--- src/rtl/rand_button_pkg.sv ---
// Shared types and helpers for the pseudo-random push-button emulator.
package rand_button_pkg;

   typedef enum logic [2:0] {
      ST_LOAD,
      ST_RELEASED,
      ST_BOUNCE_DN,
      ST_PRESSED,
      ST_BOUNCE_UP
   } state_e;

   localparam logic [31:0] GOLDEN = 32'h9E37_79B9;

   function automatic logic [31:0] xorshift32(input logic [31:0] x);
      logic [31:0] v;
      v = x ^ (x << 13);
      v = v ^ (v >> 17);
      v = v ^ (v << 5);
      return v;
   endfunction

   // Per-channel seed; an all-zero xorshift state would never leave zero.
   function automatic logic [31:0] chan_seed(input logic [31:0] base, input int unsigned idx);
      logic [31:0] s;
      s = base ^ (GOLDEN * idx);
      return (s == 32'd0) ? 32'd1 : s;
   endfunction

endpackage

--- src/rtl/rand_button_channel.sv ---
// One emulated button: press/hold/release FSM with contact bounce, duration timer and private PRNG.
module rand_button_channel
   import rand_button_pkg::*;
#(
   parameter int          CNT_W         = 16,
   parameter int          IDLE_MIN      = 100,
   parameter int          IDLE_LOG2     = 10,
   parameter int          HOLD_MIN      = 50,
   parameter int          HOLD_LOG2     = 8,
   parameter int          BOUNCE_EVENTS = 4,
   parameter int          BOUNCE_LOG2   = 3,
   parameter logic [31:0] SEED_INIT     = 32'h1
) (
   input  logic        clk,
   input  logic        rst_n,
   input  logic        en,
   input  logic        seed_load,
   input  logic [31:0] seed_ch,
   output logic        btn,
   output logic        btn_clean,
   output logic        press_pulse,
   output logic        release_pulse
);

   localparam int BC_W = (BOUNCE_EVENTS > 2) ? $clog2(BOUNCE_EVENTS) : 1;

   state_e             state, state_nx;
   logic [CNT_W-1:0]   timer, timer_nx;
   logic [BC_W-1:0]    bcnt, bcnt_nx;
   logic [31:0]        prng, prng_nx, r;
   logic               btn_nx, clean_nx, press_nx, release_nx;
   logic               enter_bounce, enter_press, enter_release;

   function automatic logic [CNT_W-1:0] span(input logic [31:0] r_val, input int unsigned base,
                                             input int unsigned lg);
      logic [31:0] mask;
      mask = (32'd1 << lg) - 32'd1;
      return CNT_W'(base) + CNT_W'(r_val & mask);
   endfunction

   always_comb begin
      r             = xorshift32(prng);
      state_nx      = state;
      timer_nx      = timer;
      bcnt_nx       = bcnt;
      prng_nx       = prng;
      btn_nx        = btn;
      clean_nx      = btn_clean;
      press_nx      = 1'b0;
      release_nx    = 1'b0;
      enter_bounce  = 1'b0;
      enter_press   = 1'b0;
      enter_release = 1'b0;
      case (state)
         ST_LOAD: begin
            prng_nx  = r;
            timer_nx = span(r, IDLE_MIN, IDLE_LOG2);
            state_nx = ST_RELEASED;
         end
         ST_RELEASED: begin
            if (timer != '0) timer_nx = timer - CNT_W'(1);
            else if (en) begin
               if (BOUNCE_EVENTS > 0) enter_bounce = 1'b1;
               else                   enter_press  = 1'b1;
            end
         end
         ST_BOUNCE_DN, ST_BOUNCE_UP: begin
            if (timer != '0) timer_nx = timer - CNT_W'(1);
            else if (bcnt != '0) begin
               btn_nx   = ~btn;
               bcnt_nx  = bcnt - BC_W'(1);
               prng_nx  = r;
               timer_nx = span(r, 0, BOUNCE_LOG2);
            end
            else if (state == ST_BOUNCE_DN) enter_press   = 1'b1;
            else                            enter_release = 1'b1;
         end
         ST_PRESSED: begin
            if (timer != '0) timer_nx = timer - CNT_W'(1);
            else if (BOUNCE_EVENTS > 0) enter_bounce  = 1'b1;
            else                        enter_release = 1'b1;
         end
         default: state_nx = ST_LOAD;
      endcase

      // The timer holds interval-1 during bounce so each contact level lasts the drawn interval.
      if (enter_bounce) begin
         state_nx = (state == ST_RELEASED) ? ST_BOUNCE_DN : ST_BOUNCE_UP;
         btn_nx   = (state == ST_RELEASED);
         clean_nx = (state == ST_RELEASED);
         bcnt_nx  = BC_W'((BOUNCE_EVENTS > 0) ? BOUNCE_EVENTS - 1 : 0);
         prng_nx  = r;
         timer_nx = span(r, 0, BOUNCE_LOG2);
      end
      if (enter_press) begin
         state_nx = ST_PRESSED;
         btn_nx   = 1'b1;
         clean_nx = 1'b1;
         press_nx = 1'b1;
         prng_nx  = r;
         timer_nx = span(r, HOLD_MIN, HOLD_LOG2);
      end
      if (enter_release) begin
         state_nx   = ST_RELEASED;
         btn_nx     = 1'b0;
         clean_nx   = 1'b0;
         release_nx = 1'b1;
         prng_nx    = r;
         timer_nx   = span(r, IDLE_MIN, IDLE_LOG2);
      end
   end

   always_ff @(posedge clk or negedge rst_n) begin
      if (!rst_n) begin
         state         <= ST_LOAD;
         timer         <= '0;
         bcnt          <= '0;
         prng          <= SEED_INIT;
         btn           <= 1'b0;
         btn_clean     <= 1'b0;
         press_pulse   <= 1'b0;
         release_pulse <= 1'b0;
      end else if (seed_load) begin
         state         <= ST_LOAD;
         timer         <= '0;
         bcnt          <= '0;
         prng          <= seed_ch;
         btn           <= 1'b0;
         btn_clean     <= 1'b0;
         press_pulse   <= 1'b0;
         release_pulse <= 1'b0;
      end else begin
         state         <= state_nx;
         timer         <= timer_nx;
         bcnt          <= bcnt_nx;
         prng          <= prng_nx;
         btn           <= btn_nx;
         btn_clean     <= clean_nx;
         press_pulse   <= press_nx;
         release_pulse <= release_nx;
      end
   end

endmodule

--- src/rtl/rand_button_emulator.sv ---
// N_CH independent pseudo-random push-buttons with bounce, reproducible from a common seed.
module rand_button_emulator
   import rand_button_pkg::*;
#(
   parameter int          N_CH          = 4,
   parameter int          CNT_W         = 16,
   parameter int          IDLE_MIN      = 100,
   parameter int          IDLE_LOG2     = 10,
   parameter int          HOLD_MIN      = 50,
   parameter int          HOLD_LOG2     = 8,
   parameter int          BOUNCE_EVENTS = 4,
   parameter int          BOUNCE_LOG2   = 3,
   parameter logic [31:0] DEFAULT_SEED  = 32'h0000_04D2
) (
   input  logic            clk,
   input  logic            rst_n,
   input  logic            en,
   input  logic            seed_load,
   input  logic [31:0]     seed,
   output logic [N_CH-1:0] btn,
   output logic [N_CH-1:0] btn_clean,
   output logic [N_CH-1:0] press_pulse,
   output logic [N_CH-1:0] release_pulse
);

   localparam longint IDLE_MAX = longint'(IDLE_MIN) + (longint'(1) << IDLE_LOG2) - 1;
   localparam longint HOLD_MAX = longint'(HOLD_MIN) + (longint'(1) << HOLD_LOG2) - 1;
   localparam longint CNT_MAX  = (longint'(1) << CNT_W) - 1;

   if (IDLE_MAX > CNT_MAX || HOLD_MAX > CNT_MAX) begin : g_cnt_w_check
      $error("rand_button_emulator: CNT_W too narrow for idle/hold durations");
   end

   for (genvar i = 0; i < N_CH; i++) begin : g_ch
      logic [31:0] ch_seed;
      assign ch_seed = chan_seed(seed, i);

      rand_button_channel #(
         .CNT_W         (CNT_W),
         .IDLE_MIN      (IDLE_MIN),
         .IDLE_LOG2     (IDLE_LOG2),
         .HOLD_MIN      (HOLD_MIN),
         .HOLD_LOG2     (HOLD_LOG2),
         .BOUNCE_EVENTS (BOUNCE_EVENTS),
         .BOUNCE_LOG2   (BOUNCE_LOG2),
         .SEED_INIT     (chan_seed(DEFAULT_SEED, i))
      ) u_ch (
         .clk           (clk),
         .rst_n         (rst_n),
         .en            (en),
         .seed_load     (seed_load),
         .seed_ch       (ch_seed),
         .btn           (btn[i]),
         .btn_clean     (btn_clean[i]),
         .press_pulse   (press_pulse[i]),
         .release_pulse (release_pulse[i])
      );
   end

endmodule

--- config.mk ---
export PLATFORM = asap7
export DESIGN_NAME = rand_button_emulator
export DESIGN_NICKNAME = d
export VERILOG_FILES = /design/src/rtl/rand_button_pkg.sv /design/src/rtl/rand_button_channel.sv /design/src/rtl/rand_button_emulator.sv
export SDC_FILE = /design/constraint.sdc
export NUM_CORES = 1
export LEC_CHECK = 0
export ABC_AREA = 1
export ABC_CLOCK_PERIOD_IN_PS = 350
export BUFFER_PORTS_ARGS = -buffer_cell BUFx2_ASAP7_75t_R
export CAP_MARGIN = 20
export CORE_MARGIN = 1
export CORE_UTILIZATION = 30
export CORNER = BC
export DETAILED_ROUTE_END_ITERATION = 8
export GPL_ROUTABILITY_DRIVEN = 0
export HOLD_SLACK_MARGIN = 15.0
export PLACE_DENSITY = 0.52
export SLEW_MARGIN = 20
export SYNTH_ARGS = -nofsm -noshare
export SYNTH_HDL_FRONTEND = slang
export SYNTH_HIERARCHICAL = 1
export SYNTH_MINIMUM_KEEP_SIZE = 0
export SYNTH_SLANG_ARGS = --single-unit
--- constraint.sdc ---
# times in ps, capacitances in fF
create_clock -name clk -period 350 [get_ports clk]
set_input_delay 35 -clock clk [delete_from_list [all_inputs] [get_ports clk]]
set_output_delay 35 -clock clk [all_outputs]
set_load 5 [all_outputs]
--- asap7_excerpts/config.mk ---
# Excerpt of asap7/config.mk
# A value set with ?= is a default, which the design's own settings replace.
export DONT_USE_CELLS          = *x1p*_ASAP7* *xp*_ASAP7*
export DONT_USE_CELLS          += SDF* ICG*
export PLACE_DENSITY ?= 0.60
export MIN_ROUTING_LAYER       ?= M2
export MIN_CLK_ROUTING_LAYER   ?= M4
export MAX_ROUTING_LAYER       ?= M7
--- asap7_excerpts/tech.lef ---
# Excerpt of asap7/lef/asap7_tech_1x_201209.lef
LAYER M2
  TYPE ROUTING ;
  DIRECTION HORIZONTAL ;
  WIDTH 0.018 ;
  PITCH 0.045 0.036 ;
END M2
LAYER M3
  TYPE ROUTING ;
  DIRECTION VERTICAL ;
  PITCH 0.036 ;
  WIDTH 0.018 ;
END M3
LAYER M4
  TYPE ROUTING ;
  DIRECTION HORIZONTAL ;
  PITCH 0.048 ;
  WIDTH 0.024 ;
END M4
LAYER M5
  TYPE ROUTING ;
  DIRECTION VERTICAL ;
  PITCH 0.048 ;
  WIDTH 0.024 ;
END M5
LAYER M6
  TYPE ROUTING ;
  DIRECTION HORIZONTAL ;
  PITCH 0.064 ;
  WIDTH 0.032 ;
END M6
LAYER M7
  TYPE ROUTING ;
  DIRECTION VERTICAL ;
  PITCH 0.064 ;
  WIDTH 0.032 ;
  TYPE ROUTING ;
  DIRECTION VERTICAL ;
END M7
# Excerpt of asap7/lef/asap7sc7p5t_28_R_1x_220121a.lef
SITE asap7sc7p5t
  CLASS CORE ;
  SIZE 0.054 BY 0.270 ;
END asap7sc7p5t
--- asap7_excerpts/setRC.tcl ---
# Excerpt of asap7/setRC.tcl
# Resistance in kohm and capacitance in fF, per um of wire. Final timing uses extracted values instead.
set_layer_rc -layer M2 -resistance 4.62311E-02 -capacitance 1.84542E-01
set_layer_rc -layer M3 -resistance 3.63251E-02 -capacitance 1.53955E-01
set_layer_rc -layer M4 -resistance 2.03083E-02 -capacitance 1.89434E-01
set_layer_rc -layer M5 -resistance 1.93005E-02 -capacitance 1.71593E-01
set_layer_rc -layer M6 -resistance 1.18619E-02 -capacitance 1.76146E-01
set_layer_rc -layer M7 -resistance 1.25311E-02 -capacitance 1.47030E-01
set_wire_rc -signal -resistance 3.23151E-02 -capacitance 1.73323E-01
set_wire_rc -clock -resistance 5.13971E-02 -capacitance 1.44549E-01
--- asap7_excerpts/cells.lib ---
/* Parts of the Liberty data used for synthesis and timing (excerpt, values as in the source). It
   holds, for a selection of cell families, the type with the most total area after synthesis of run
   1. Some cells of the worst setup path after layout of run 1 are included. Delay tables are given
   for some arcs of that path, cut to the rows and columns near its slews and loads. Of an arc's
   conditions, only those that set its delay on the path are kept. The other tables are samples, cut
   to their first index points. All files have the units and conditions of the first. Everything
   else is left out. */
/* asap7/lib/NLDM/asap7sc7p5t_AO_RVT_FF_nldm_211120.lib.gz */
library (asap7sc7p5t_AO_RVT_FF_nldm_211120) {
  delay_model : table_lookup;
  capacitive_load_unit (1,ff);
  leakage_power_unit : "1pW";
  time_unit : "1ps";
  voltage_unit : "1V";
  input_threshold_pct_fall : 50;
  input_threshold_pct_rise : 50;
  nom_temperature : 0;
  nom_voltage : 0.77;
  output_threshold_pct_fall : 50;
  output_threshold_pct_rise : 50;
  slew_lower_threshold_pct_fall : 10;
  slew_lower_threshold_pct_rise : 10;
  slew_upper_threshold_pct_fall : 90;
  slew_upper_threshold_pct_rise : 90;
  operating_conditions (PVT_0P77V_0C) {
    process : 1;
    temperature : 0;
    voltage : 0.77;
  }
  lu_table_template (delay_template_7x7_x1) {
    variable_1 : input_net_transition;
    variable_2 : total_output_net_capacitance;
  }
  cell (AO21x1_ASAP7_75t_R) {
    area : 0.08748;
    pin (Y) {
      direction : output;
      function : "(A1 * A2) + (B)";
      max_capacitance : 46.08;
      timing () {
        related_pin : "B";
        timing_sense : positive_unate;
        timing_type : combinational;
        when : "(!A1 * A2)";
        cell_rise (delay_template_7x7_x1) {
          index_1 ("5, 10, 20");
          index_2 ("0.72, 1.44");
          values ( \
            "10.343, 12.4777", \
            "11.8318, 13.9384", \
            "13.9533, 16.1035" \
          );
        }
      }
    }
    pin (A1) {
      direction : input;
      capacitance : 0.620008;
      rise_capacitance : 0.620008;
      fall_capacitance : 0.611597;
    }
    pin (A2) {
      direction : input;
      capacitance : 0.634173;
      rise_capacitance : 0.634173;
      fall_capacitance : 0.634001;
    }
    pin (B) {
      direction : input;
      capacitance : 0.634463;
      rise_capacitance : 0.626818;
      fall_capacitance : 0.634463;
    }
  }
}
/* asap7/lib/NLDM/asap7sc7p5t_INVBUF_RVT_FF_nldm_220122.lib.gz */
library (asap7sc7p5t_INVBUF_RVT_FF_nldm_211120) {
  lu_table_template (delay_template_7x7_x1) {
    variable_1 : input_net_transition;
    variable_2 : total_output_net_capacitance;
  }
  cell (BUFx6f_ASAP7_75t_R) {
    area : 0.1458;
    pin (Y) {
      direction : output;
      function : "A";
      max_capacitance : 184.32;
      timing () {
        related_pin : "A";
        timing_sense : positive_unate;
        timing_type : combinational;
        cell_fall (delay_template_7x7_x1) {
          index_1 ("20, 40, 80, 160");
          index_2 ("23.04, 46.08");
          values ( \
            "25.6444, 34.9128", \
            "30.38, 39.6808", \
            "37.1106, 46.4456", \
            "46.4533, 55.8543" \
          );
        }
      }
    }
    pin (A) {
      direction : input;
      capacitance : 1.33316;
      rise_capacitance : 1.33316;
      fall_capacitance : 1.32962;
    }
  }
  cell (INVx2_ASAP7_75t_R) {
    area : 0.05832;
    pin (Y) {
      direction : output;
      function : "!A";
      max_capacitance : 92.16;
      timing () {
        related_pin : "A";
        timing_sense : negative_unate;
        timing_type : combinational;
        cell_fall (delay_template_7x7_x1) {
          index_1 ("10, 20");
          index_2 ("5.76, 11.52, 23.04");
          values ( \
            "11.1566, 17.8942, 31.1912", \
            "14.151, 21.0103, 34.3626" \
          );
        }
      }
    }
    pin (A) {
      direction : input;
      capacitance : 1.32045;
      rise_capacitance : 1.31949;
      fall_capacitance : 1.32045;
    }
  }
}
/* asap7/lib/NLDM/asap7sc7p5t_SIMPLE_RVT_FF_nldm_211120.lib.gz */
library (asap7sc7p5t_SIMPLE_RVT_FF_nldm_250407) {
  lu_table_template (delay_template_7x7) {
    variable_1 : input_net_transition;
    variable_2 : total_output_net_capacitance;
  }
  power_lut_template (power_template_7x7) {
    variable_1 : input_transition_time;
    variable_2 : total_output_net_capacitance;
  }
  cell (NAND2x1_ASAP7_75t_R) {
    area : 0.08748;
    cell_leakage_power : 73.0228;
    leakage_power () {
      value : 73.0228;
    }
    pin (Y) {
      direction : output;
      function : "(!A) + (!B)";
      max_capacitance : 46.08;
    }
    pin (A) {
      direction : input;
      capacitance : 1.07898;
      rise_capacitance : 1.07898;
      fall_capacitance : 1.04531;
    }
    pin (B) {
      direction : input;
      capacitance : 1.08055;
      rise_capacitance : 1.07894;
      fall_capacitance : 1.08055;
    }
  }
  cell (NAND2x2_ASAP7_75t_R) {
    area : 0.1458;
    pin (Y) {
      direction : output;
      function : "(!A) + (!B)";
      max_capacitance : 92.16;
      timing () {
        related_pin : "B";
        timing_sense : negative_unate;
        timing_type : combinational;
        cell_fall (delay_template_7x7) {
          index_1 ("10, 20");
          index_2 ("5.76, 11.52");
          values ( \
            "11.2237, 17.1119", \
            "13.9841, 20.1783" \
          );
        }
      }
    }
    pin (A) {
      direction : input;
      capacitance : 2.09909;
      rise_capacitance : 2.09909;
      fall_capacitance : 2.03619;
    }
    pin (B) {
      direction : input;
      capacitance : 2.22176;
      rise_capacitance : 2.21795;
      fall_capacitance : 2.22176;
    }
  }
  cell (NOR2x1_ASAP7_75t_R) {
    area : 0.08748;
    cell_leakage_power : 45.8729;
    leakage_power () {
      value : 45.8729;
    }
    pin (Y) {
      direction : output;
      function : "(!A * !B)";
      max_capacitance : 46.08;
    }
    pin (A) {
      direction : input;
      capacitance : 1.08944;
      rise_capacitance : 1.05275;
      fall_capacitance : 1.08944;
    }
    pin (B) {
      direction : input;
      capacitance : 1.10419;
      rise_capacitance : 1.10419;
      fall_capacitance : 1.10223;
    }
  }
  cell (NOR2x2_ASAP7_75t_R) {
    area : 0.1458;
    pin (Y) {
      direction : output;
      function : "(!A * !B)";
      max_capacitance : 92.16;
      timing () {
        related_pin : "B";
        timing_sense : negative_unate;
        timing_type : combinational;
        cell_fall (delay_template_7x7) {
          index_1 ("20, 40, 80");
          index_2 ("2.88, 5.76, 11.52, 23.04");
          values ( \
            "11.553, 15.7468, 22.679, 36.2024", \
            "14.6501, 20.1329, 28.7236, 42.6161", \
            "18.793, 26.023, 37.358, 54.6758" \
          );
        }
      }
    }
    pin (A) {
      direction : input;
      capacitance : 2.10831;
      rise_capacitance : 2.03878;
      fall_capacitance : 2.10831;
    }
    pin (B) {
      direction : input;
      capacitance : 2.22658;
      rise_capacitance : 2.22658;
      fall_capacitance : 2.22236;
    }
  }
  cell (XOR2x2_ASAP7_75t_R) {
    area : 0.16038;
    cell_leakage_power : 157.72;
    leakage_power () {
      value : 157.72;
    }
    pin (Y) {
      direction : output;
      function : "(A * !B) + (!A * B)";
      max_capacitance : 92.16;
      internal_power () {
        related_pin : "B";
        rise_power (power_template_7x7) {
          index_1 ("5, 10, 20");
          index_2 ("1.44, 2.88, 5.76");
          values ( \
            "1.3127, 1.32641, 1.34903", \
            "1.30027, 1.31675, 1.33465", \
            "1.29323, 1.30869, 1.32874" \
          );
        }
      }
    }
    pin (A) {
      direction : input;
      capacitance : 0.995826;
      rise_capacitance : 0.918719;
      fall_capacitance : 0.995826;
    }
    pin (B) {
      direction : input;
      capacitance : 1.08174;
      rise_capacitance : 1.08174;
      fall_capacitance : 1.0752;
    }
  }
}
/* asap7/lib/NLDM/asap7sc7p5t_SEQ_RVT_FF_nldm_220123.lib */
library (asap7sc7p5t_SEQ_RVT_FF_nldm_220123) {
  power_lut_template (passive_power_template_7x1) {
    variable_1 : input_transition_time;
  }
  cell (DFFASRHQNx1_ASAP7_75t_R) {
    area : 0.37908;
    leakage_power () {
      value : 190.671;
    }
    pin (QN) {
      direction : output;
      function : "IQN";
      max_capacitance : 46.08;
    }
    pin (CLK) {
      direction : input;
      capacitance : 0.503152;
      rise_capacitance : 0.503152;
      fall_capacitance : 0.502958;
      internal_power () {
        when : "(!D * !RESETN * !SETN * !QN)";
        rise_power (passive_power_template_7x1) {
          index_1 ("5, 10, 20");
          values ( \
            "0.3345, 0.32966, 0.324972" \
          );
        }
      }
    }
    pin (D) {
      direction : input;
      capacitance : 0.623429;
      rise_capacitance : 0.623429;
      fall_capacitance : 0.620511;
    }
    pin (RESETN) {
      direction : input;
      capacitance : 0.802909;
      rise_capacitance : 0.802909;
      fall_capacitance : 0.800303;
    }
    pin (SETN) {
      direction : input;
      capacitance : 1.16446;
      rise_capacitance : 1.16211;
      fall_capacitance : 1.16446;
    }
    ff (IQN,IQNN) {
      clear : "!SETN";
      clocked_on : "CLK";
      next_state : "!D";
      preset : "!RESETN";
    }
  }
}
Use of the excerpt's cells after synthesis of run 1 --
Cells by type:
- DFFASRHQNx1 | count 228, area of all instances 86.430 um^2
- XOR2x2 | count 160, area of all instances 25.661 um^2
- NOR2x1 | count 269, area of all instances 23.532 um^2
- NAND2x1 | count 180, area of all instances 15.746 um^2
- AO21x1 | count 126, area of all instances 11.022 um^2
- NAND2x2 | count 24, area of all instances 3.499 um^2
- NOR2x2 | count 20, area of all instances 2.916 um^2
- BUFx6f | count 13, area of all instances 1.895 um^2
- INVx2 | count 11, area of all instances 0.642 um^2
- types not in the excerpt (33) | count 965, area of all instances 105.399 um^2
- all cells | count 1996, area of all instances 276.743 um^2

Slew, load and delay along the final worst setup path of run 1 --
Loads are pin plus wire capacitance. Wire resistance can move a delay away from a plain table lookup.
Launch: kind register to register, launch clock arrival 66.0 ps
Arc by arc:
- DFFASRHQNx1 | arc CLK -> QN, edges rise -> fall, wire delay to the input 0.0 ps, input slew 14.2 ps, fanout 5, output load 4.56 fF, arc delay 54.8 ps
- AND2x4 | arc A -> Y, edges fall -> fall, wire delay to the input 0.4 ps, input slew 37.0 ps, fanout 2, output load 2.44 fF, arc delay 23.2 ps
- AND3x4 | arc A -> Y, edges fall -> fall, wire delay to the input 0.3 ps, input slew 7.6 ps, fanout 3, output load 4.71 fF, arc delay 19.3 ps
- NAND2x2 | arc B -> Y, edges fall -> rise, wire delay to the input 0.3 ps, input slew 11.7 ps, fanout 6, output load 7.00 fF, arc delay 15.8 ps
- NOR2x2 | arc B -> Y, edges rise -> fall, wire delay to the input 1.0 ps, input slew 27.6 ps, fanout 6, output load 6.22 fF, arc delay 17.6 ps
- NAND2x1 | arc B -> Y, edges fall -> rise, wire delay to the input 1.0 ps, input slew 23.0 ps, fanout 2, output load 3.45 fF, arc delay 19.6 ps
- NOR2x2 | arc B -> Y, edges rise -> fall, wire delay to the input 0.1 ps, input slew 27.9 ps, fanout 5, output load 5.19 fF, arc delay 16.4 ps
- NOR2x2 | arc B -> Y, edges fall -> rise, wire delay to the input 0.3 ps, input slew 20.3 ps, fanout 4, output load 4.26 fF, arc delay 14.1 ps
- NAND2x2 | arc B -> Y, edges rise -> fall, wire delay to the input 0.3 ps, input slew 19.2 ps, fanout 4, output load 5.81 fF, arc delay 13.6 ps
- NOR2x2 | arc B -> Y, edges fall -> rise, wire delay to the input 0.5 ps, input slew 19.5 ps, fanout 3, output load 3.90 fF, arc delay 13.2 ps
- INVx2 | arc A -> Y, edges rise -> fall, wire delay to the input 0.9 ps, input slew 18.5 ps, fanout 19, output load 19.75 fF, arc delay 27.6 ps
- BUFx6f | arc A -> Y, edges fall -> fall, wire delay to the input 3.8 ps, input slew 57.2 ps, fanout 23, output load 23.05 fF, arc delay 30.1 ps
- NOR2x1 | arc B -> Y, edges fall -> rise, wire delay to the input 7.3 ps, input slew 34.6 ps, fanout 1, output load 0.73 fF, arc delay 10.9 ps
- AO21x1 | arc B -> Y, edges rise -> rise, wire delay to the input 0.0 ps, input slew 13.8 ps, fanout 1, output load 0.73 fF, arc delay 12.6 ps
End of the path: arrival time 371.0 ps, data required time 400.1 ps, path slack 29.1 ps

==> impl_results.md, run 1 <==
* Run status: completed
* M4 routed WL at 452 um
* CP delay by family, top: simple AND/OR/NAND/NOR gates
* Cell area after layout at 308 sq um
* Root buffer cell: BUFx8
* Yosys top cell area share at 31.2%
* Total number of vias at 19100
* Ant. Diodes at 0
* Worst Tran Pin Value at 161 ps
* WL M3 at 3240 um
* Worst hold path type: input port to flip-flop
* Core Rows at 112
* Initial DRC count at 238
* Most common flop cell mapped by yosys: DFFASRHQNx1
* Req. time, crit path at 400 ps
* CTS H-tree lvls at 1
* Critical path class: flip-flop to flip-flop
* Buffers added on ports at 51
* Die width at 32.4 um
* Synth-to-Final Area Change at 11.3%
* Routed length on M2 at 2960 um
* Multi-input gate area in the final layout at 174 sq um
* Final Critical Period at 321 ps
* Mapped Area at 277 sq um
* Worst endpoint data arrival time at 371 ps
* Clock Tree Buf Depth at 3
* GRT Residual Overflow at 0
* I/O pins at 52
* Nets at 2372
* Die Y at 32.4 um
* Final cycle utilization of the critical path at 91.7%
* CTS Buf Count at 16
* Largest net degree at the start of global routing at 51
* # clock sinks at 228
* Clock-pin slew on the worst setup and hold paths at 14 ps
* Syn avg cell area at 0.139 sq um
* Worst skew pair latency at 67 ps
* Asr flop ratio synth at 100%
* Area leader, netlist: DFFASRHQNx1
* Residual DRC at 0
* Post-CTS Setup Inserts at 0
* Final setup viols at 0
* Filler cells at 4305
* Total die area at 0.00105 sq mm
* Fmax achieved at 3.12 GHz
* Slew headroom at 49.7%
* Top cells by area, synth: DFFASRHQNx1 31%, XOR2x2 9.3%, NOR2x1 8.5%
* CP cell instances: AND2x4 -> AND3x4 -> NAND2x2 -> NOR2x2 -> NAND2x1 -> NOR2x2 -> NOR2x2 -> NAND2x2 -> NOR2x2 -> INVx2 -> BUFx6f -> NOR2x1 -> AO21x1
* Critical path startpoint category: flip-flop
* Cells after synthesis at 1996
* DR WL/cell at 2.56 um
* DP Area at 295 sq um
* WHS Path Cells at 4
* Routed Antenna Nets at 0
* First-pass GRT wire length at 10100 um
* Yosys warnings at 36
* Seq. cell area at 86.4 sq um
* CP bufs+invs at 2
* Via-to-Cell Ratio at 7.27
* Register bit total from synthesis at 228
* Most frequent cell after synthesis: NOR2x1
* Crit path largest cell delay at 55 ps
* Final Skew at 6.52 ps
* Top cell by count, worst path: NOR2x2
* Leading cell types by count after synthesis: 269 x NOR2x1, 228 x DFFASRHQNx1, 182 x INVx1
* TritonCTS clock tree: built
* Detailed Route WL at 6730 um
* Register-to-Register Path Depth at 13
* Crit. End Element: flip-flop
* Share of layout cells above drive strength 1 at 30.1%
* Crit-path max FO at 23
* Core Region at 916 sq um
* Slew Limit Fails at 0
* R2r setup slk at 29 ps
* Total track usage at 7.67%
* Initial Util at 30.2%
* Vias in the first global route at 17300
* DRT Pass-1 Iters at 4
* Sequential-to-total area share from yosys stat at 31.2%
* Dpl hpwl at 4820 um
* Final setup TNS at 0 ps
* Number of hold violations in the final report at 0
* DR top layer: M5
* RSZ-0062 raised after global routing: false
* CP Depth at 13
* Distinct cells, synth at 42
* Max-cap violations at 0
* Worst-path cell with the longest stage delay: DFFASRHQNx1
==> what timing repair did <==
item	CTS	global route
endpoints found under the setup margin	0	0
hold endpoints to repair	139	0
hold buffers	80	0
resized for setup	0	0
==> cell usage in the layout (no fill, tap or decap), types with 7 or more instances in the layout <==
| master | n |
|---|---|
| AO21x1 | 126 |
| TIEHIx1 | 228 |
| AND2x2 | 89 |
| AOI221x1 | 68 |
| INVx1 | 182 |
| AOI22x1 | 12 |
| OAI21x1 | 116 |
| BUFx3 | 27 |
| BUFx16f | 14 |
| NAND3x1 | 20 |
| AO32x1 | 7 |
| AOI21x1 | 69 |
| NOR3x1 | 13 |
| DFFASRHQNx1 | 228 |
| NOR2x1 | 269 |
| INVx2 | 11 |
| NAND2x2 | 24 |
| BUFx2 | 133 |
| XOR2x2 | 160 |
| NOR2x2 | 20 |
| INVx4 | 8 |
| XNOR2x2 | 118 |
| INVx3 | 8 |
| NAND2x1 | 180 |
| AO22x1 | 20 |
| AND3x1 | 63 |
| OR2x2 | 21 |
| OAI22x1 | 13 |
| OA21x2 | 46 |
==> stage by stage <==
step                util, %  cells  setup WS (ps)  hold slack (ps)
finish                 33.6   2627           29.1             17.5
global route           33.6   2627           16.1             15.3
CTS                    33.6   2627           32.9             15.1
detailed placement     32.2   2519           37.2             41.0
global placement       32.2   2519           42.1             41.8
floorplan                 -   2220           78.5             9.21
==> final cells by class <==
cell class	count	area share, %
clock buffer	24	1.96
tie	228	3.24
inverter	206	3.12
sequential	228	28.1
timing repair buffer	164	4.17
clock inverter	4	0.208
tap	281	2.66
multi-input combinational	1492	56.6
==> worst register-to-register path, stage delays in order, from the launching register on <==
cell and delay (ps):
DFFASRHQNx1 55, AND2x4 24, AND3x4 20, NAND2x2 16
NOR2x2 19, NAND2x1 21, NOR2x2 17, NOR2x2 14
NAND2x2 14, NOR2x2 14, INVx2 29, BUFx6f 34
NOR2x1 18, AO21x1 13
==> state kept, by name, summed over array words and instances (netlist names) <==
signal and count:
g_ch.u_ch/state 12, g_ch.u_ch/btn_clean 4, g_ch.u_ch/release_pulse 4, g_ch.u_ch/prng 128, g_ch.u_ch/bcnt 8, g_ch.u_ch/timer 64
g_ch.u_ch/btn 4, g_ch.u_ch/press_pulse 4
==> per-layer routing <==
| metal | track usage, % | vias up |
|---|---|---|
| M1 | - | 7008 |
| M2 | 20.0 | 11200 |
| M3 | 15.4 | 796 |
| M4 | 1.03 | 48 |
| M5 | 0.820 | 0 |
| M6 | 0 | 0 |
| M7 | 0 | - |
==> cells by family after synthesis <==
group                     after synthesis  share of synthesized area [%]
and+or+nand+nor                       723                           25.1
AOI/OAI and AO/OA                     491                           21.8
other                                   4                         0.0632
xor gates and xnor gates              278                           16.1
buffers and inverters                 272                           5.75
DFF                                   228                           31.2
==> final timing paths <==
check / start / endpoint
setup / recovery: g_ch[3].u_ch/timer[0]$_DFFE_PN0P_ / g_ch[3].u_ch/prng[18]$_DFFE_PN1P_
hold / removal: seed[9] / g_ch[0].u_ch/prng[9]$_DFFE_PN0P_
setup reg to reg: g_ch[3].u_ch/timer[0]$_DFFE_PN0P_ / g_ch[3].u_ch/prng[18]$_DFFE_PN1P_
hold reg to reg: g_ch[3].u_ch/btn_clean$_DFFE_PN0P_ / g_ch[3].u_ch/btn_clean$_DFFE_PN0P_
max in group asynchronous: rst_n / g_ch[2].u_ch/prng[29]$_DFFE_PN1P_
min in group asynchronous: rst_n / g_ch[0].u_ch/prng[0]$_DFFE_PN0P_
Power of run 1 is not shown: default switching activity piles up to over one toggle a cycle in this logic, so the estimate is an artifact.
==> run 2, diff against run 1 <==
--- a/config.mk
+++ b/config.mk
@@ -10,12 +10,12 @@
 export BUFFER_PORTS_ARGS = -buffer_cell BUFx2_ASAP7_75t_R
 export CAP_MARGIN = 20
 export CORE_MARGIN = 1
-export CORE_UTILIZATION = 30
+export CORE_UTILIZATION = 40
 export CORNER = BC
 export DETAILED_ROUTE_END_ITERATION = 8
 export GPL_ROUTABILITY_DRIVEN = 0
 export HOLD_SLACK_MARGIN = 15.0
-export PLACE_DENSITY = 0.52
+export PLACE_DENSITY = 0.62
 export SLEW_MARGIN = 20
 export SYNTH_ARGS = -nofsm -noshare
 export SYNTH_HDL_FRONTEND = slang
==> impl_results.md, run 2 (synthesis results as in run 1) <==
* Req. time, crit path at 399 ps
* Final Skew at 5.52 ps
* Worst Tran Pin Value at 209 ps
* Critical path startpoint category: flip-flop
* Number of hold violations in the final report at 0
* Worst hold path type: input port to flip-flop
* Detailed Route WL at 6260 um
* Cell area after layout at 305 sq um
* Final cycle utilization of the critical path at 89.7%
* Synth-to-Final Area Change at 10.1%
* Worst skew pair latency at 65 ps
* RSZ-0062 raised after global routing: false
* Crit. End Element: flip-flop
* Total track usage at 9.27%
* Run status: completed
* Core Rows at 97
* Largest net degree at the start of global routing at 71
* Residual DRC at 0
* Ant. Diodes at 0
* Fmax achieved at 3.19 GHz
* Worst endpoint data arrival time at 363 ps
* I/O pins at 52
* Max reg flops at 128
* Largest Register: g_ch.u_ch/prng
* # clock sinks at 228
* GRT Residual Overflow at 0
* Via-to-Cell Ratio at 7.40
* Critical path class: flip-flop to flip-flop
* DRT Pass-1 Iters at 4
* Share of layout cells above drive strength 1 at 29.6%
* Buffers added on ports at 51
* Slew headroom at 34.6%
* Slew Limit Fails at 0
* Clock-pin slew on the worst setup and hold paths at 14 ps
* DR WL/cell at 2.43 um
* Dpl hpwl at 4450 um
* Max-cap violations at 0
* Root buffer cell: BUFx8
* Die width at 28.3 um
* Nets at 2360
* Final Critical Period at 314 ps
* Biggest regs: g_ch.u_ch/prng: 128 flops, g_ch.u_ch/timer: 64 flops, g_ch.u_ch/state: 12 flops
* Filler cells at 3376
* Most frequent cells in the layout: 269 x NOR2x1, 228 x DFFASRHQNx1, 228 x TIEHIx1, 182 x INVx1, 180 x NAND2x1
* CTS H-tree lvls at 1
* Initial DRC count at 350
* DP Area at 294 sq um
* Total number of vias at 19000
* Crit-path max FO at 15
* Leading cell type in the layout, fill and taps excluded: NOR2x1
* CTS Buf Count at 15
* TritonCTS clock tree: built
* Die Y at 28.3 um
* Core Region at 687 sq um
* Total die area at 801 sq um
* Final setup TNS at 0 ps
* Vias in the first global route at 17300
* Initial Util at 40.3%
* Final setup viols at 0
* First-pass GRT wire length at 9520 um
* Routed Antenna Nets at 0
* Clock Tree Buf Depth at 3
[run 2: changes by cell type in the layout (fill, tap and decap cells not counted), sizes merged]
| cell | before | now |
|---|---|---|
| BUF | 188 | 172 |
| INV | 209 | 211 |
| CKINVDC | 1 | 0 |
[run 2: path summary, 6_finish.rpt]
| kind | startpoint | to | slack (ps) | depth (start not counted) |
|---|---|---|---|---|
| min reg2reg | g_ch[3].u_ch/btn_clean$_DFFE_PN0P_ | g_ch[3].u_ch/btn_clean$_DFFE_PN0P_ | 40 | 1 |
| min | seed[9] | g_ch[2].u_ch/prng[9]$_DFFE_PN1P_ | 17 | 5 |
| min in group asynchronous | rst_n | g_ch[1].u_ch/prng[19]$_DFFE_PN0P_ | 26 | 5 |
| max | g_ch[3].u_ch/timer[0]$_DFFE_PN0P_ | g_ch[3].u_ch/timer[2]$_DFFE_PN0P_ | 36 | 10 |
| max in group asynchronous | rst_n | g_ch[0].u_ch/prng[6]$_DFFE_PN1P_ | 194 | 6 |
| max reg2reg | g_ch[3].u_ch/timer[0]$_DFFE_PN0P_ | g_ch[3].u_ch/timer[2]$_DFFE_PN0P_ | 36 | 10 |
[run 2: layout make-up]
type | instances | area (sq um) | area share [%]
timing repair buffer | 153 | 12.0 | 3.94
tap | 243 | 7.09 | 2.33
tie | 228 | 9.97 | 3.27
inverter | 206 | 9.62 | 3.16
clock inverter | 5 | 0.408 | 0.134
clock buffer | 19 | 4.97 | 1.63
sequential | 228 | 86.4 | 28.4
multi-input combinational | 1492 | 174 | 57.2
[run 2: timing repair]
action | in CTS | in global routing
setup buffers | 0 | 0
hold endpoints to repair | 137 | 0
hold buffers | 75 | 0
resized for setup | 0 | 0
[run 2: layer usage]
| metal | GRT usage [%] | routed length (um) | part of all wire [%] |
|---|---|---|---|
| M4 | 1.57 | 545 | 8.7 |
| M6 | 0 | 0 | 0 |
| M7 | 0 | 0 | 0 |
| M3 | 19.2 | 3120 | 50 |
| M5 | 1.04 | 71 | 1.1 |
| M2 | 23.2 | 2520 | 40 |
[run 2: through the flow]
step	hold slack, ps	util [%]	instances	setup slack, ps
final	17.0	44.3	2574	36.1
after global routing	15.6	44.3	2574	29.5
after CTS	15.0	44.3	2574	41.0
after detailed placement	40.1	42.8	2475	42.6
after global placement	40.6	42.8	2475	49.7
after floorplan	9.21	-	2220	78.5
[run 2: worst max-delay path: stages (launching register included)]
cell         delay, ps
DFFASRHQNx1         55
AND2x4              19
AND3x4              21
NAND2x2             13
NOR2x2              17
AND3x1              44
NOR2x2              20
AOI21x1             40
INVx4               27
AND2x2              26
AOI21x1              9
Power of run 2 is left out for the same reason.
==> run 3, diff against run 2 <==
--- a/config.mk
+++ b/config.mk
@@ -16,6 +16,7 @@
 export GPL_ROUTABILITY_DRIVEN = 0
 export HOLD_SLACK_MARGIN = 15.0
 export PLACE_DENSITY = 0.62
+export REMOVE_ABC_BUFFERS = 1
 export SLEW_MARGIN = 20
 export SYNTH_ARGS = -nofsm -noshare
 export SYNTH_HDL_FRONTEND = slang
==> impl_results.md, run 3 (synthesis results as in run 1) <==
* Via-to-Cell Ratio at 7.41
* R2r setup slk at 37 ps
* Post-CTS resize count at 0
* Final setup TNS at 0 ps
* Filler cells at 3428
* Die Y at 28.3 um
* Crit-path max FO at 15
* RSZ-0062 raised after global routing: false
* CTS H-tree lvls at 1
* Detailed Route WL at 6450 um
* Critical path startpoint category: flip-flop
* Slew headroom at 33.2%
* Total number of vias at 19200
* Share of layout cells above drive strength 1 at 30.0%
* Clock Tree Buf Depth at 3
* Total die area at 801 sq um
* Worst endpoint data arrival time at 365 ps
* Largest net degree at the start of global routing at 50
* Initial Util at 40.3%
* Crit. End Element: flip-flop
* Number of hold violations in the final report at 0
* Total track usage at 9.61%
* Max-cap violations at 0
* I/O pins at 52
* Nets at 2369
* WHS Endpoint: g_ch[2].u_ch/prng[11]$_DFFE_PN0P_
* Reg2reg end: g_ch[3].u_ch/timer[1]$_DFFE_PN0P_
* GRT Residual Overflow at 0
* Routed Antenna Nets at 0
* Fmax achieved at 3.19 GHz
* Slew Limit Fails at 0
* FF-to-FF Start: g_ch[3].u_ch/timer[0]$_DFFE_PN0P_
* Worst hold path type: input port to flip-flop
* Vias in the first global route at 17200
* Hold Startpoint: seed[11]
* Multi-input gate area in the final layout at 174 sq um
* Most frequent cells in the layout: 269 x NOR2x1, 228 x DFFASRHQNx1, 228 x TIEHIx1, 182 x INVx1, 180 x NAND2x1
* Final cycle utilization of the critical path at 89.5%
* Register-to-Register Path Depth at 10
* Layout Utilization at 44.5%
* Final Critical Period at 313 ps
* Req. time, crit path at 401 ps
* Seq. cell area at 86.4 sq um
* Ant. Diodes at 0
* Worst Tran Pin Value at 214 ps
* Residual DRC at 0
* Dpl hpwl at 4540 um
* Leading cell type in the layout, fill and taps excluded: NOR2x1
* Clock-pin slew on the worst setup and hold paths at 13 ps
* Core Rows at 97
* Root buffer cell: BUFx8
* Initial DRC count at 318
* # clock sinks at 228
* CTS Buf Count at 15
* Max reg flops at 128
* Run status: completed
* DRT Pass-1 Iters at 4
* Worst skew pair latency at 68 ps
* TritonCTS clock tree: built
* Largest Register: g_ch.u_ch/prng
* Biggest regs: g_ch.u_ch/prng: 128 flops, g_ch.u_ch/timer: 64 flops, g_ch.u_ch/state: 12 flops
* Final Skew at 8.55 ps
* Die width at 28.3 um
* Synth-to-Final Area Change at 10.5%
* Buffers added on ports at 51
* First-pass GRT wire length at 9810 um
* Critical path class: flip-flop to flip-flop
* WHS Path Cells at 5
* Final setup viols at 0
* DR WL/cell at 2.50 um
* Core Region at 687 sq um
run 3: changes by cell type in the layout (fill, tap and decap cells not counted), sizes merged:
cell  change
INV       +1
BUF      +10
run 3: worst max path at each step:
stage,from,to,depth (start not counted)
floorplan,g_ch[0].u_ch/timer[0]$_DFFE_PN0P_,g_ch[0].u_ch/timer[10]$_DFFE_PN0P_,11
global placement,g_ch[3].u_ch/timer[0]$_DFFE_PN0P_,g_ch[3].u_ch/timer[1]$_DFFE_PN0P_,10
detailed placement,g_ch[3].u_ch/timer[0]$_DFFE_PN0P_,g_ch[3].u_ch/timer[1]$_DFFE_PN0P_,10
CTS,g_ch[3].u_ch/timer[1]$_DFFE_PN0P_,g_ch[3].u_ch/timer[9]$_DFFE_PN0P_,10
global route,g_ch[1].u_ch/timer[0]$_DFFE_PN0P_,g_ch[1].u_ch/prng[16]$_DFFE_PN1P_,10
finish,g_ch[3].u_ch/timer[0]$_DFFE_PN0P_,g_ch[3].u_ch/timer[1]$_DFFE_PN0P_,10
run 3: stage by stage:
stage	worst slack [ps]	area [sq um]	std cells	hold WS (ps)
floorplan	17.7	280	2154	9.21
global placement	46.8	294	2479	39.9
detailed placement	42.8	294	2479	39.3
CTS	39.8	306	2585	15.0
global route	26.7	306	2585	17.7
finish	36.6	306	2585	20.7
run 3: layout make-up:
type	count	share of cell area, %
multi-input cells	1492	57.0
flip-flops and latches	228	28.3
repair buffers	162	4.16
tie cells	228	3.26
inverters	206	3.15
well taps	243	2.32
clock buffers	20	1.65
clock inverters	6	0.205
run 3: worst max-delay path: stages, from the launching register on:
cell and delay (ps):
DFFASRHQNx1 55, AND2x4 19, AND3x4 21, NAND2x2 13, NOR2x2 17, AND3x1 43
NOR2x2 20, AOI21x1 42, INVx4 28, AND2x2 25, AOI21x1 9
run 3: repair_timing:
| action | 4_1_cts | 5_1_grt |
|---|---|---|
| setup buffers | 0 | 0 |
| endpoints found under the hold margin | 147 | 0 |
| hold buffers | 80 | 0 |
| endpoints found under the setup margin | 0 | 0 |
run 3: metal layers:
metal	wire (um)	GRT usage, %
M2	2630	24.6
M3	3160	19.5
M4	589	1.62
M5	76	1.09
M6	0	0
M7	0	0
Power of run 3 is left out for the same reason.
